$ cat src/rtl/therm_dac_drv_if.sv
// Handshake bundle for therm_dac_drv: code input side, thermometer output side and DWA pointer.
interface therm_dac_drv_if;
  logic [3:0]  b;
  logic        in_valid;
  logic        in_ready;
  logic [14:0] Y;
  logic        out_valid;
  logic        out_ready;
  logic [3:0]  ptr;

  modport master (
    output b, in_valid, out_ready,
    input  in_ready, Y, out_valid, ptr
  );

  modport slave (
    input  b, in_valid, out_ready,
    output in_ready, Y, out_valid, ptr
  );
endinterface

$ cat src/rtl/therm_dac_drv.sv
// Binary-to-thermometer decoder for the 15-element unary feedback DAC, one registered output stage.
// Define THERM_DAC_DWA_EN to add the data-weighted-averaging rotator and its start pointer.
module therm_dac_drv (
  input  logic           clk,
  input  logic           rst,
  therm_dac_drv_if.slave bus
);
  logic [14:0] y_q;
  logic [14:0] y_next;
  logic        valid_q;
  logic        in_ready;
  logic        accept;

  assign in_ready      = !valid_q || bus.out_ready;
  assign accept        = bus.in_valid && in_ready;
  assign bus.in_ready  = in_ready;
  assign bus.Y         = y_q;
  assign bus.out_valid = valid_q;

`ifdef THERM_DAC_DWA_EN
  logic [3:0] ptr_q;
  logic [3:0] ptr_next;
  logic [4:0] ptr_sum;
  logic [4:0] dist;

  assign ptr_sum  = {1'b0, ptr_q} + {1'b0, bus.b};
  assign ptr_next = (ptr_sum >= 5'd15) ? 4'(ptr_sum - 5'd15) : ptr_sum[3:0];
  assign bus.ptr  = ptr_q;

  // Element i is lit when its descending distance from start index 14-ptr (mod 15) is below k.
  always_comb begin
    y_next = '0;
    dist   = '0;
    for (int unsigned i = 0; i < 15; i++) begin
      dist = 5'd29 - {1'b0, ptr_q} - 5'(i);
      if (dist >= 5'd15) dist = dist - 5'd15;
      y_next[i] = (dist < {1'b0, bus.b});
    end
  end

  always_ff @(posedge clk or negedge rst) begin
    if (!rst) begin
      ptr_q <= '0;
    end else if (accept) begin
      ptr_q <= ptr_next;
    end
  end
`else
  assign bus.ptr = '0;

  always_comb begin
    y_next = '0;
    for (int unsigned i = 0; i < 15; i++) begin
      y_next[i] = (5'(i) >= (5'd15 - {1'b0, bus.b}));
    end
  end
`endif

  always_ff @(posedge clk or negedge rst) begin
    if (!rst) begin
      y_q     <= '0;
      valid_q <= 1'b0;
    end else if (accept) begin
      y_q     <= y_next;
      valid_q <= 1'b1;
    end else if (valid_q && bus.out_ready) begin
      valid_q <= 1'b0;
    end
  end
endmodule

$ cat src/flat_wrapper.sv
// flat-port wrapper written by rule: the top's interface ports become plain ports
module therm_dac_drv_flat 
  (clk, rst, bus_b, bus_in_valid, bus_out_ready, bus_in_ready, bus_Y, bus_out_valid, bus_ptr);
  therm_dac_drv_if bus_i ();
  input  logic clk;
  input  logic rst;
  input wire logic [$bits(bus_i.b)-1:0] bus_b;
  input wire logic [$bits(bus_i.in_valid)-1:0] bus_in_valid;
  input wire logic [$bits(bus_i.out_ready)-1:0] bus_out_ready;
  output wire logic [$bits(bus_i.in_ready)-1:0] bus_in_ready;
  output wire logic [$bits(bus_i.Y)-1:0] bus_Y;
  output wire logic [$bits(bus_i.out_valid)-1:0] bus_out_valid;
  output wire logic [$bits(bus_i.ptr)-1:0] bus_ptr;
  assign bus_i.b = bus_b;
  assign bus_i.in_valid = bus_in_valid;
  assign bus_i.out_ready = bus_out_ready;
  assign bus_in_ready = bus_i.in_ready;
  assign bus_Y = bus_i.Y;
  assign bus_out_valid = bus_i.out_valid;
  assign bus_ptr = bus_i.ptr;
  therm_dac_drv u_core (.clk(clk), .rst(rst), .bus(bus_i));
endmodule
$ cat config.mk
export PLATFORM = asap7
export DESIGN_NAME = therm_dac_drv_flat
export DESIGN_NICKNAME = d
export VERILOG_FILES = /design/src/rtl/therm_dac_drv_if.sv /design/src/rtl/therm_dac_drv.sv /design/src/flat_wrapper.sv
export SDC_FILE = /design/constraint.sdc
export NUM_CORES = 1
export LEC_CHECK = 0
export BUFFER_PORTS_ARGS = -buffer_cell BUFx3_ASAP7_75t_R
export CAP_MARGIN = 10
export CORE_MARGIN = 1.5
export CORE_UTILIZATION = 40
export CORNER = BC
export DETAILED_ROUTE_END_ITERATION = 10
export GPL_TIMING_DRIVEN = 0
export MAX_ROUTING_LAYER = M5
export PLACE_DENSITY = 0.7
export SETUP_SLACK_MARGIN = 50.0
export SLEW_MARGIN = 25
export SYNTH_ARGS = -nofsm -noshare
export SYNTH_HDL_FRONTEND = slang
export SYNTH_SLANG_ARGS = --single-unit
$ cat constraint.sdc
# times in ps, capacitances in fF
create_clock -name clk -period 120 [get_ports clk]
set_input_delay 18 -clock clk [delete_from_list [all_inputs] [get_ports clk]]
set_output_delay 18 -clock clk [all_outputs]
set_load 1 [all_outputs]
==> impl_summary.md, run 1 <==
Worst setup path
The startpoint kind of the worst setup timing path is a register. The setup path with the least slack is of type reg2reg. The critical path endpoint category is a register. The peak fanout along the critical path is 6. The arrival time of data at the critical path endpoint is 160 ps. The cell depth of the worst flop-to-flop path is 4.

The startpoint of the worst setup timing path is u_core.bus.out_valid. The critical path goes through OA21x2 > BUFx6f > AND4x2 > AO21x1. Among all stages on the critical path, the largest delay is contributed by DFFASRHQNx1_ASAP7_75t_R.

For flop-to-flop paths, the worst setup slack is -22 ps. The worst register-to-register path begins at u_core.bus.out_valid. The largest stage delay on the critical path is 54 ps. The capturing point of the worst reg2reg path is u_core.bus.Y[2]. Data on the critical path is required at its endpoint by 138 ps.

STA
The time the worst path needs with I/O delays and setup is 142 ps. The worst-case setup margin in the final layout is -21.5 ps. Measured against its own limit, the worst slew margin works out to 0.835. The maximum clock rate is 7070 MHz. The count of final setup violators is 17. The number of slew-limit violations in the final report is 0.

The clock arrives with 2.06 ps of skew. The final number of hold-violating endpoints is 0. Setup repair after global routing could not meet its margin everywhere.

The ratio of final minimum period to clock period is 1.18. At the pin with the least slew margin, the transition time is 52.8 ps.

Run status
The checks that failed: setup timing. The run finished, with violations left.

Global routing
The number of global-route vias before repair came to 892. The global-route congestion overflow total is 0. The overall track demand over capacity in global routing is 0.0588. The first global-routing pass estimated 399 um of wire.

Entering global routing, the biggest net connects 17 pins.

Floorplan
In this run the standard cell core region covers 27.1 sq um. The die span in y is 8.32 um. The cell row count is 19.

The total die area is 69.2 sq um. The starting density of the core is 0.417. In this run the count of I/O pins placed on the die edge is 29.

The die span in x is 8.32 um.

Logic synthesis
Counting every instance in the synthesized netlist gives 80. The count of unique library cells instantiated by Yosys is 22. The share of the Yosys chip area taken by registers is 0.536. In this run the mean area of a mapped cell was 0.141 sq um.

Counting flops and latches in the post-synthesis netlist gives 16. The synthesized area is 11.3 sq um. The count of synthesis-stage warnings from yosys is 1.

Final layout
The count of antenna diodes in the layout is 0. Summing all multi-input logic gate instances after layout gives 3.82 sq um. The number of nets in the layout is 149. The fill cell total of the finished layout is 161.

Summing all flip-flop and latch instances after layout gives 6.07 sq um. The finished layout cell area is 16.9 sq um. The final non-filler cell total is 177.

From synthesis to final layout, the design area changed by 49.4%. The ratio of cells with drive above 1 in the final layout is 0.475.

Worst hold path
In this run the most critical hold path is launched from bus_out_ready. In this run the worst hold path is classified as in2reg. The worst hold path passes through 3 cells. For hold timing, the worst endpoint is u_core.bus.out_valid.

Detailed routing
The first detailed-routing pass ran for 2 iterations. The ratio of routed vias to standard cells is 4.85. The detail route stage leaves a number of antenna-violating nets equal to 0. The via count is 859.

After detailed routing, the total wire length is 234 um. The number of remaining DRC errors is 0. The detailed router's first-iteration violation count is 24. Dividing the detail-routed wire length by the instance count gives 1.32 um.

Placed design
The number of instances in the placed design is 160. The final estimated routing congestion in global placement is 0.577. The placement-stage worst setup slack is -19.2 ps. Once placement finished, the instance area stood at 15.4 sq um.

The estimated wirelength of the detail-placed design is 175 um. The number of port buffers is 24.

Power
Summed over all nets, the switching power comes to 133 uW. The internal power contribution is 312 uW. Dividing total power by cell area gives a power density of 26,300 nW/um^2. The sequential fraction of design power is 0.442. The share of total power dissipated in combinational logic is 0.350. The part of the power in the clock network is 0.207. Of the total power, the share spent switching nets is 0.298.

The worst voltage drop across the vdd grid is 0.00869 V. For this design the static power due to leakage is 0.00908 uW.

Clock tree
In this run, CTS created clock tree buffers numbering 3. TritonCTS built the clock tree. Clock-pin slew was measured on the worst setup and hold paths at 19 ps. The tree built by TritonCTS fans out to 16 sinks. The root buffer cell chosen for the clock tree is BUFx2_ASAP7_75t_R. The maximum root-to-sink buffer count is 2. The clock latency at the later pin of the worst-skew pair is 31 ps.

The depth of the CTS H-tree is 1.

Job
The max capacitance violation total is 0.
-- cells in the mapped netlist --
cell	instances	area, sq um
NOR2x1_ASAP7_75t_R	1	0.0875
BUFx2_ASAP7_75t_R	7	0.510
AO21x2_ASAP7_75t_R	1	0.102
OA21x2_ASAP7_75t_R	6	0.612
AND2x2_ASAP7_75t_R	1	0.0875
OR2x4_ASAP7_75t_R	1	0.117
NAND2x1_ASAP7_75t_R	3	0.262
AO21x1_ASAP7_75t_R	7	0.612
OR4x1_ASAP7_75t_R	3	0.306
OA211x2_ASAP7_75t_R	3	0.350
INVx1_ASAP7_75t_R	17	0.744
TIEHIx1_ASAP7_75t_R	1	0.0437
AND4x2_ASAP7_75t_R	3	0.350
OR2x2_ASAP7_75t_R	2	0.175
OAI21x1_ASAP7_75t_R	1	0.117
AOI22x1_ASAP7_75t_R	2	0.292
DFFASRHQNx1_ASAP7_75t_R	16	6.07
TIELOx1_ASAP7_75t_R	1	0.0437
AOI21x1_ASAP7_75t_R	1	0.117
AND3x1_ASAP7_75t_R	1	0.0875
OR3x1_ASAP7_75t_R	1	0.0875
BUFx6f_ASAP7_75t_R	1	0.146
-- per-layer routing --
layer  GRT usage  wire length [um]  share of wire  vias to the layer above
M5        0.0220                14          0.060                        0
M6             -                 0              0                        0
M2        0.0996                98           0.42                      448
M3        0.0765                94           0.40                       47
M7             -                 0              0                        -
M1             -                 -              -                      351
M4        0.0258                26           0.11                       13
-- flip-flops by register name, indices dropped and copies added (netlist names) --
register / cells
u_core.bus.out_valid: 1
u_core.bus.Y: 15
-- layout by cell type (no fill, tap or decap), drive strengths merged, types with 2 or more instances in the layout --
cell type   n
OA21        6
TIEHI      16
OR4         3
AO21        8
OR2         3
AND4        3
INV        17
TIELO       4
OA211       3
AOI22       2
DFFASRHQN  16
NAND2       3
BUF        49
-- stage by stage --
step | power, uW | setup TNS (ps) | hold WS (ps) | utilization
after floorplan | 275 | -60.2 | 1.10 | -
after global placement | 328 | -119 | 22.2 | 0.567
after CTS | 446 | -273 | 3.64 | 0.619
after global routing | 462 | -340 | 3.30 | 0.622
final | 444 | -275 | 4.34 | 0.622
after detailed placement | 329 | -141 | 22.2 | 0.567
-- worst max path at each step --
stage	end	slack (ps)	cells past startpoint
2_1_floorplan	u_core.bus.Y[4]	-13	4
3_3_place_gp	u_core.bus.Y[0]	-17	4
3_5_place_dp	u_core.bus.Y[0]	-19	4
4_1_cts	u_core.bus.Y[0]	-22	4
5_1_grt	u_core.bus.Y[2]	-25	4
6_report	u_core.bus.Y[2]	-22	4
-- power by group through the flow --
stage          Combinational, uW  Clock, uW  Sequential (uW)
5_1_grt                      164       99.8              198
3_5_place_dp                 127          0              203
6_report                     156       92.2              197
2_1_floorplan               73.6          0              201
3_3_place_gp                 126          0              202
4_1_cts                      154       95.0              197
-- layout make-up --
cell class / instances / area share
flip-flops and latches: 16 / 0.359
well taps: 38 / 0.0656
multi-input cells: 37 / 0.226
plain buffers: 8 / 0.0431
repair buffers: 38 / 0.198
clock buffers: 3 / 0.0129
inverters: 17 / 0.0440
tie cells: 20 / 0.0518
-- critical path: cells and delay by family (launching register included) --
family	cells	cell delay (ps)
simple gates	1	25
flops	1	54
buf+inv	1	14
compound gates	2	36
-- repair_timing --
item	in CTS	in global routing
setup endpoints to repair	33	33
endpoints found under the hold margin	17	0
gates resized for setup	2	0
hold buffers	3	0
pin swaps	6	1
setup buffers	10	1
-- kinds of logic after synthesis --
logic type	after synthesis	synth area share
AOI/OAI and AO/OA	21	0.195
DFF	16	0.536
buffers and inverters	25	0.124
other	2	0.00773
and+or+nand+nor	16	0.138
No activity file was read; power rests on OpenSTA's default activity.
==> run 2: changes to the inputs <==
--- a/config.mk
+++ b/config.mk
@@ -13,7 +13,7 @@
 export DETAILED_ROUTE_END_ITERATION = 10
 export GPL_TIMING_DRIVEN = 0
 export MAX_ROUTING_LAYER = M5
-export PLACE_DENSITY = 0.7
+export PLACE_DENSITY = 0.71
 export SETUP_SLACK_MARGIN = 50.0
 export SLEW_MARGIN = 25
 export SYNTH_ARGS = -nofsm -noshare
==> run 2 against run 1 <==
  * The run still ends with setup timing unresolved
  * Core utilization grew 1.3 points
  * Sequential share of layout area shrank 0.73 points
  * Combinational power increased by 3%
  * First-iteration DRC count rose by 29%
  * Flip-flop and latch count unchanged
  * Critical path type unchanged
  * Critical endpoint is now u_core.bus.Y[0]
==> impl_summary.md, run 2 (same netlist as run 1, synthesis figures left out) <==
Detailed routing
The length of routed M4 wiring was 29 um (was 26 um). The M2 wire length came to 84 um (was 98 um). The number of remaining DRC errors is 0 (unchanged).

The post-detailed-routing wire length was 241 um (was 234 um). The detailed-routing iteration count for the pre-antenna-repair pass is 2 (unchanged). The average routed wire per standard cell is 1.34 um (was 1.32 um). The wire length on M3 came to 114 um (was 94 um). The number of nets with antenna violations after routing is 0 (unchanged). The via count was 893 (was 859). The detailed router's first-iteration violation count was 31 (was 24). The ratio of routed vias to standard cells is 4.96 (was 4.85).

Final layout
The number of flip-flops under the largest register name came to 15 (unchanged). The finished layout cell area came to 17.2 sq um (was 16.9 sq um). The fill cell total of the finished layout is 158 (was 161). The ratio of cells with drive above 1 in the final layout is 0.486 (was 0.475). The commonest non-fill, non-tap cell in the layout is BUFx3_ASAP7_75t_R (unchanged). The area added between synthesis and finish is 52.4% (was 49.4%). Highest-count cells in the layout ignoring fill and taps: BUFx3_ASAP7_75t_R, INVx1_ASAP7_75t_R, DFFASRHQNx1_ASAP7_75t_R, TIEHIx1_ASAP7_75t_R, BUFx2_ASAP7_75t_R (unchanged). The count of antenna diodes in the layout is 0 (unchanged). The number of nets in the layout is 151 (was 149).

Global routing
The global routing usage on M3 is 0.0878 (was 0.0765). The overall track demand over capacity in global routing came to 0.0568 (was 0.0588). The M2 demand-to-capacity share in global routing was 0.0810 (was 0.0996). The maximum number of pins on one net before global-route repair came to 17 (unchanged). The global-route congestion overflow total is 0 (unchanged).

The global routing usage on M4 is 0.0264 (was 0.0258). The routing layer with the top usage in global route is M3 (was M2). The global-route wire length before repair is 379 um (was 399 um).

The number of global-route vias before repair is 870 (was 892).

Clock tree
The depth of the CTS H-tree was 1 (unchanged). The TritonCTS clock tree is done (unchanged). The number of buffers inserted during clock tree synthesis is 3 (unchanged). The clock-pin slew on the worst setup and hold paths is 21 ps (was 19 ps). The clock sink count is 16 (unchanged). The maximum root-to-sink buffer count is 2 (unchanged). The clock latency at the later pin of the worst-skew pair is 32 ps (was 31 ps). The cell at the root of the clock tree is BUFx2_ASAP7_75t_R (unchanged).

Worst setup path
The required time of the critical path came to 140 ps (was 138 ps). The minimum setup slack among reg-to-reg paths is -22 ps (about the same). The cell depth of the worst flop-to-flop path is 4 (unchanged). The critical path endpoint category is a register (unchanged). The capturing point of the worst reg2reg path is u_core.bus.Y[0] (was u_core.bus.Y[2]). The reg-to-reg startpoint is u_core.bus.out_valid (unchanged). The startpoint kind of the worst setup timing path is a register (unchanged). The peak fanout along the critical path is 6 (unchanged).

The category of the most critical setup path is reg2reg (unchanged). The arrival time of data at the critical path endpoint is 162 ps (was 160 ps).

STA
The measured slew at the worst slew-check pin is 54.0 ps (was 52.8 ps). The number of slew-limit violations in the final report came to 0 (unchanged). The ratio of final minimum period to clock period is 1.18 (about the same).

The count of final setup violators is 17 (unchanged). The clock skew is 2.01 ps (was 2.06 ps). The maximum clock rate is 7060 MHz (was 7070 MHz). The relative max-transition margin came to 0.831 (was 0.835).

The time the worst path needs with I/O delays and setup was 142 ps (about the same). The final number of hold-violating endpoints came to 0 (unchanged). Unrepaired setup endpoints after global routing: yes (unchanged). The worst-case setup margin in the final layout is -21.5 ps (about the same).

Floorplan
The total die area came to 69.2 sq um (unchanged). The starting density of the core is 0.417 (unchanged). The top-level port count was 29 (unchanged). The die span in y is 8.32 um (unchanged). The die span in x is 8.32 um (unchanged). The cell row count is 19 (unchanged).

The placeable core region is 27.1 sq um (unchanged).

Worst hold path
The sink of the worst hold path is u_core.bus.out_valid (unchanged). The worst hold path startpoint is bus_in_valid (was bus_out_ready). The class of the worst hold path was in2reg (unchanged). The number of stages on the worst hold path is 4 (was 3).

Placed design
The number of port buffers is 24 (unchanged). The cell area after placement was 15.4 sq um (unchanged). The final estimated routing congestion in global placement is 0.540 (was 0.577).

The estimated wirelength of the detail-placed design was 179 um (was 175 um). The placement-stage worst setup slack is -18.3 ps (was -19.2 ps).

Job
The max capacitance violation total is 0 (unchanged).

Run status
Result of the run: complete, but fails checks (unchanged). Violated checks: setup timing (unchanged).

Power
The leakage power figure was 0.00929 uW (was 0.00908 uW). The power density normalized to cell area is 28,600 nW/um^2 (was 26,300 nW/um^2). The worst voltage drop across the vdd grid is 0.0114 V (was 0.00869 V).
==> run 2: cell count changes in the layout (fill, tap and decap cells not counted), sizes merged <==
| cell | before | now |
|---|---|---|
| BUF | 49 | 52 |
==> run 2: worst max-delay path: stages, from the launching register on <==
cell,delay [ps]
DFFASRHQNx1_ASAP7_75t_R,54
OA21x2_ASAP7_75t_R,24
BUFx6f_ASAP7_75t_R,14
AND4x2_ASAP7_75t_R,25
AO21x1_ASAP7_75t_R,12
==> run 2: per-layer routing <==
metal  part of all wire  vias up
M7                    0        -
M6                    0        0
M5                0.058        0
M4                 0.12       14
M3                 0.47       47
M2                 0.35      476
M1                    -      356
==> run 2: final cells by class <==
cell class / count / area (sq um) / share of cell area
buffer: 8 / 0.729 / 0.0423
clock buffer: 4 / 0.394 / 0.0228
inverter: 17 / 0.744 / 0.0431
multi-input combinational: 37 / 3.82 / 0.221
sequential: 16 / 6.07 / 0.352
tap: 38 / 1.11 / 0.0642
tie: 20 / 0.875 / 0.0507
timing repair buffer: 40 / 3.51 / 0.204
==> run 2: stage by stage <==
| step | utilization | TNS [ps] | instances | total power (uW) | hold WS (ps) |
|---|---|---|---|---|---|
| after detailed placement | 0.567 | -127 | 160 | 330 | 22.2 |
| after global routing | 0.635 | -326 | 180 | 509 | 6.59 |
| after CTS | 0.622 | -252 | 176 | 486 | 6.87 |
| after global placement | 0.567 | -113 | 160 | 328 | 22.4 |
| after floorplan | - | -60.2 | 98 | 275 | 1.10 |
| final | 0.635 | -265 | 180 | 493 | 7.11 |
==> run 2: power by group <==
group,switching (uW),internal (uW)
sequential,8.67,188
combinational,67.4,93.0
clock,64.5,71.2
==> run 2: what timing repair did <==
item / CTS / global route
setup endpoints to repair: 33 / 33
gates resized for setup: 2 / 0
pin swaps: 4 / 0
endpoints found under the hold margin: 17 / 0
hold buffers: 3 / 0
setup buffers: 9 / 4
==> run 2: how the worst max path moves through the flow <==
stage | startpoint | to | cells after the start
after global routing | u_core.bus.out_valid | u_core.bus.Y[0] | 4
after detailed placement | u_core.bus.out_valid | u_core.bus.Y[0] | 4
after CTS | u_core.bus.out_valid | u_core.bus.Y[0] | 4
after global placement | u_core.bus.out_valid | u_core.bus.Y[0] | 4
final | u_core.bus.out_valid | u_core.bus.Y[0] | 4
after floorplan | u_core.bus.out_valid | u_core.bus.Y[4] | 4
==> run 3: changes to the inputs <==
==> constraint.sdc (replaced) <==
# times in ps, capacitances in fF
create_clock -name clk -period 130 [get_ports clk]
set_input_delay 19.5 -clock clk [delete_from_list [all_inputs] [get_ports clk]]
set_output_delay 19.5 -clock clk [all_outputs]
set_load 1 [all_outputs]
==> run 3 against run 2 <==
  * The flow still finishes with violations (setup timing)
  * Combinational power is 4% lower
  * Flip-flop and latch count unchanged
  * Die area is the same
  * First-iteration DRC count unchanged
  * Largest cell class unchanged
  * Cell area is 2.0% higher
  * Critical endpoint is now bus_in_ready
  * Core utilization rose by 1.3 points
==> impl_summary.md, run 3 (same netlist as run 1, synthesis figures left out) <==
Run status
Result of the run: complete, but fails checks (unchanged). Violated checks: setup timing (unchanged).

Worst setup path
The required time of the critical path came to 111 ps (was 140 ps). The critical path endpoint category is an output pin (was register). The peak fanout along the critical path is 4 (was 6).

The startpoint kind of the worst setup timing path is a register (unchanged). The arrival time of data at the critical path endpoint is 123 ps (was 162 ps). The category of the most critical setup path is reg2out (was reg2reg).

Power
The sum of internal, switching and leakage power is 460 uW (was 493 uW). The leakage power figure is 0.00968 uW (was 0.00929 uW). The power density normalized to cell area came to 26,200 nW/um^2 (was 28,600 nW/um^2). The worst voltage drop across the vdd grid is 0.0107 V (was 0.0114 V).

Floorplan
The starting density of the core is 0.417 (unchanged). The total die area is 69.2 sq um (unchanged). The top-level port count is 29 (unchanged). The cell row count is 19 (unchanged).

The placeable core region is 27.1 sq um (unchanged). The die span in y is 8.32 um (unchanged). The die span in x came to 8.32 um (unchanged).

STA
The final number of hold-violating endpoints is 0 (unchanged). The time the worst path needs with I/O delays and setup is 142 ps. The worst-case setup margin in the final layout is -12.1 ps (was -21.5 ps). Timing would allow up to 7040 MHz. The clock skew was 1.98 ps (was 2.01 ps). The number of slew-limit violations in the final report is 0 (unchanged).

Unrepaired setup endpoints after global routing: yes (unchanged). The measured slew at the worst slew-check pin is 53.1 ps (was 54.0 ps). The relative max-transition margin came to 0.834 (was 0.831). The ratio of final minimum period to clock period is 1.09. The sum of negative setup slack is -87.6 ps (was -265 ps). The tightest hold margin is 8.77 ps (was 7.11 ps). The count of final setup violators is 18 (was 17).

Detailed routing
The detailed router's first-iteration violation count is 31 (unchanged). The M2 wire length came to 85 um (was 84 um). The length of routed M4 wiring is 29 um (unchanged). The via count is 894 (was 893).

The highest metal layer with signal wires is M5 (unchanged). The number of remaining DRC errors is 0 (unchanged). The ratio of routed vias to standard cells is 4.91 (was 4.96). The number of nets with antenna violations after routing is 0 (unchanged). The post-detailed-routing wire length came to 242 um (was 241 um). The average routed wire per standard cell is 1.33 um (was 1.34 um). The detailed-routing iteration count for the pre-antenna-repair pass came to 2 (unchanged). The wire length on M3 came to 114 um (unchanged).

Final layout
Highest-count cells in the layout ignoring fill and taps: BUFx3_ASAP7_75t_R, INVx1_ASAP7_75t_R, DFFASRHQNx1_ASAP7_75t_R, TIEHIx1_ASAP7_75t_R, BUFx2_ASAP7_75t_R (unchanged). The ratio of cells with drive above 1 in the final layout is 0.493 (was 0.486). The number of nets in the layout is 153 (was 151). The number of flip-flops under the largest register name came to 15 (unchanged).

The area added between synthesis and finish was 55.5% (was 52.4%). The count of antenna diodes in the layout is 0 (unchanged). The commonest non-fill, non-tap cell in the layout is BUFx3_ASAP7_75t_R (unchanged).

Placed design
The estimated wirelength of the detail-placed design was 179 um (unchanged). The number of port buffers is 24 (unchanged). The final estimated routing congestion in global placement is 0.540 (unchanged).

Clock tree
The clock-pin slew on the worst setup and hold paths came to 21 ps (about the same). The maximum root-to-sink buffer count was 2 (unchanged). The cell at the root of the clock tree is BUFx2_ASAP7_75t_R (unchanged). The clock latency at the later pin of the worst-skew pair came to 32 ps (about the same).

The number of buffers inserted during clock tree synthesis is 3 (unchanged). The clock sink count was 16 (unchanged). The depth of the CTS H-tree is 1 (unchanged).

The TritonCTS clock tree is done (unchanged).

Global routing
The number of global-route vias before repair is 880 (was 870). The global-route wire length before repair came to 383 um (was 379 um). The overall track demand over capacity in global routing came to 0.0575 (was 0.0568). The global-route congestion overflow total came to 0 (unchanged). The maximum number of pins on one net before global-route repair is 17 (unchanged).

Job
The max capacitance violation total came to 0 (unchanged).

Worst hold path
The class of the worst hold path is in2reg (unchanged).
==> run 3: changes by cell type in the layout (fill, tap and decap cells not counted) <==
cell	before	now
BUFx6f_ASAP7_75t_R	3	6
BUFx3_ASAP7_75t_R	36	35
==> run 3: per-stage QoR <==
step	cell area (sq um)	setup WS, ps	cells	util
after floorplan	12.2	-3.24	98	-
after global placement	15.4	-6.87	160	0.567
after detailed placement	15.4	-8.28	160	0.567
after CTS	17.2	-12.1	178	0.635
after global routing	17.6	-15.7	182	0.648
final	17.6	-12.1	182	0.648
==> run 3: area by class of cell <==
| class | instances | area (sq um) |
|---|---|---|
| Buffer | 8 | 0.729 |
| Fill cell | 160 | 9.55 |
| Inverter | 17 | 0.744 |
| Tie cell | 20 | 0.875 |
| Sequential cell | 16 | 6.07 |
| Timing Repair Buffer | 42 | 3.86 |
| Clock buffer | 4 | 0.394 |
| Tap cell | 38 | 1.11 |
| Multi-Input combinational cell | 37 | 3.82 |
==> run 3: critical path, stage by stage (launching register included) <==
cell and delay, ps:
DFFASRHQNx1_ASAP7_75t_R 54, OR2x6_ASAP7_75t_R 24, BUFx6f_ASAP7_75t_R 12
==> run 3: path summary, 6_finish.rpt <==
| check | from | end | slack, ps | depth (start not counted) |
|---|---|---|---|---|
| max in group asynchronous | rst | u_core.bus.Y[9] | 105 | 3 |
| worst max register to register | u_core.bus.out_valid | u_core.bus.Y[2] | -12 | 4 |
| worst min register to register | u_core.bus.Y[5] | u_core.bus.Y[5] | 48 | 2 |
| min in group asynchronous | rst | u_core.bus.Y[8] | 12 | 3 |
| worst max-delay path | u_core.bus.out_valid | bus_in_ready | -12 | 2 |
| worst min-delay path | bus_in_valid | u_core.bus.out_valid | 9 | 4 |
==> run 3: metal layers <==
layer  global-route usage  vias up
M2                 0.0853      469
M7                      -        -
M5                 0.0183        0
M1                      -      360
M6                      -        0
M3                 0.0878       51
M4                 0.0246       14
==> run 3: power by group <==
part	internal (uW)	leakage (uW)	total (uW)	switching (uW)
Clock	65.7	0.000283	125	59.6
Sequential	173	0.00189	181	8.00
Combinational	90.3	0.00750	154	63.3
Total	329	0.00968	460	131
==> run 3: timing repair <==
item,4_1_cts,5_1_grt
hold endpoints to repair,17,0
setup endpoints to repair,33,33
setup buffers,11,4
hold buffers,3,0
gates resized for setup,6,0
pin swaps,4,0
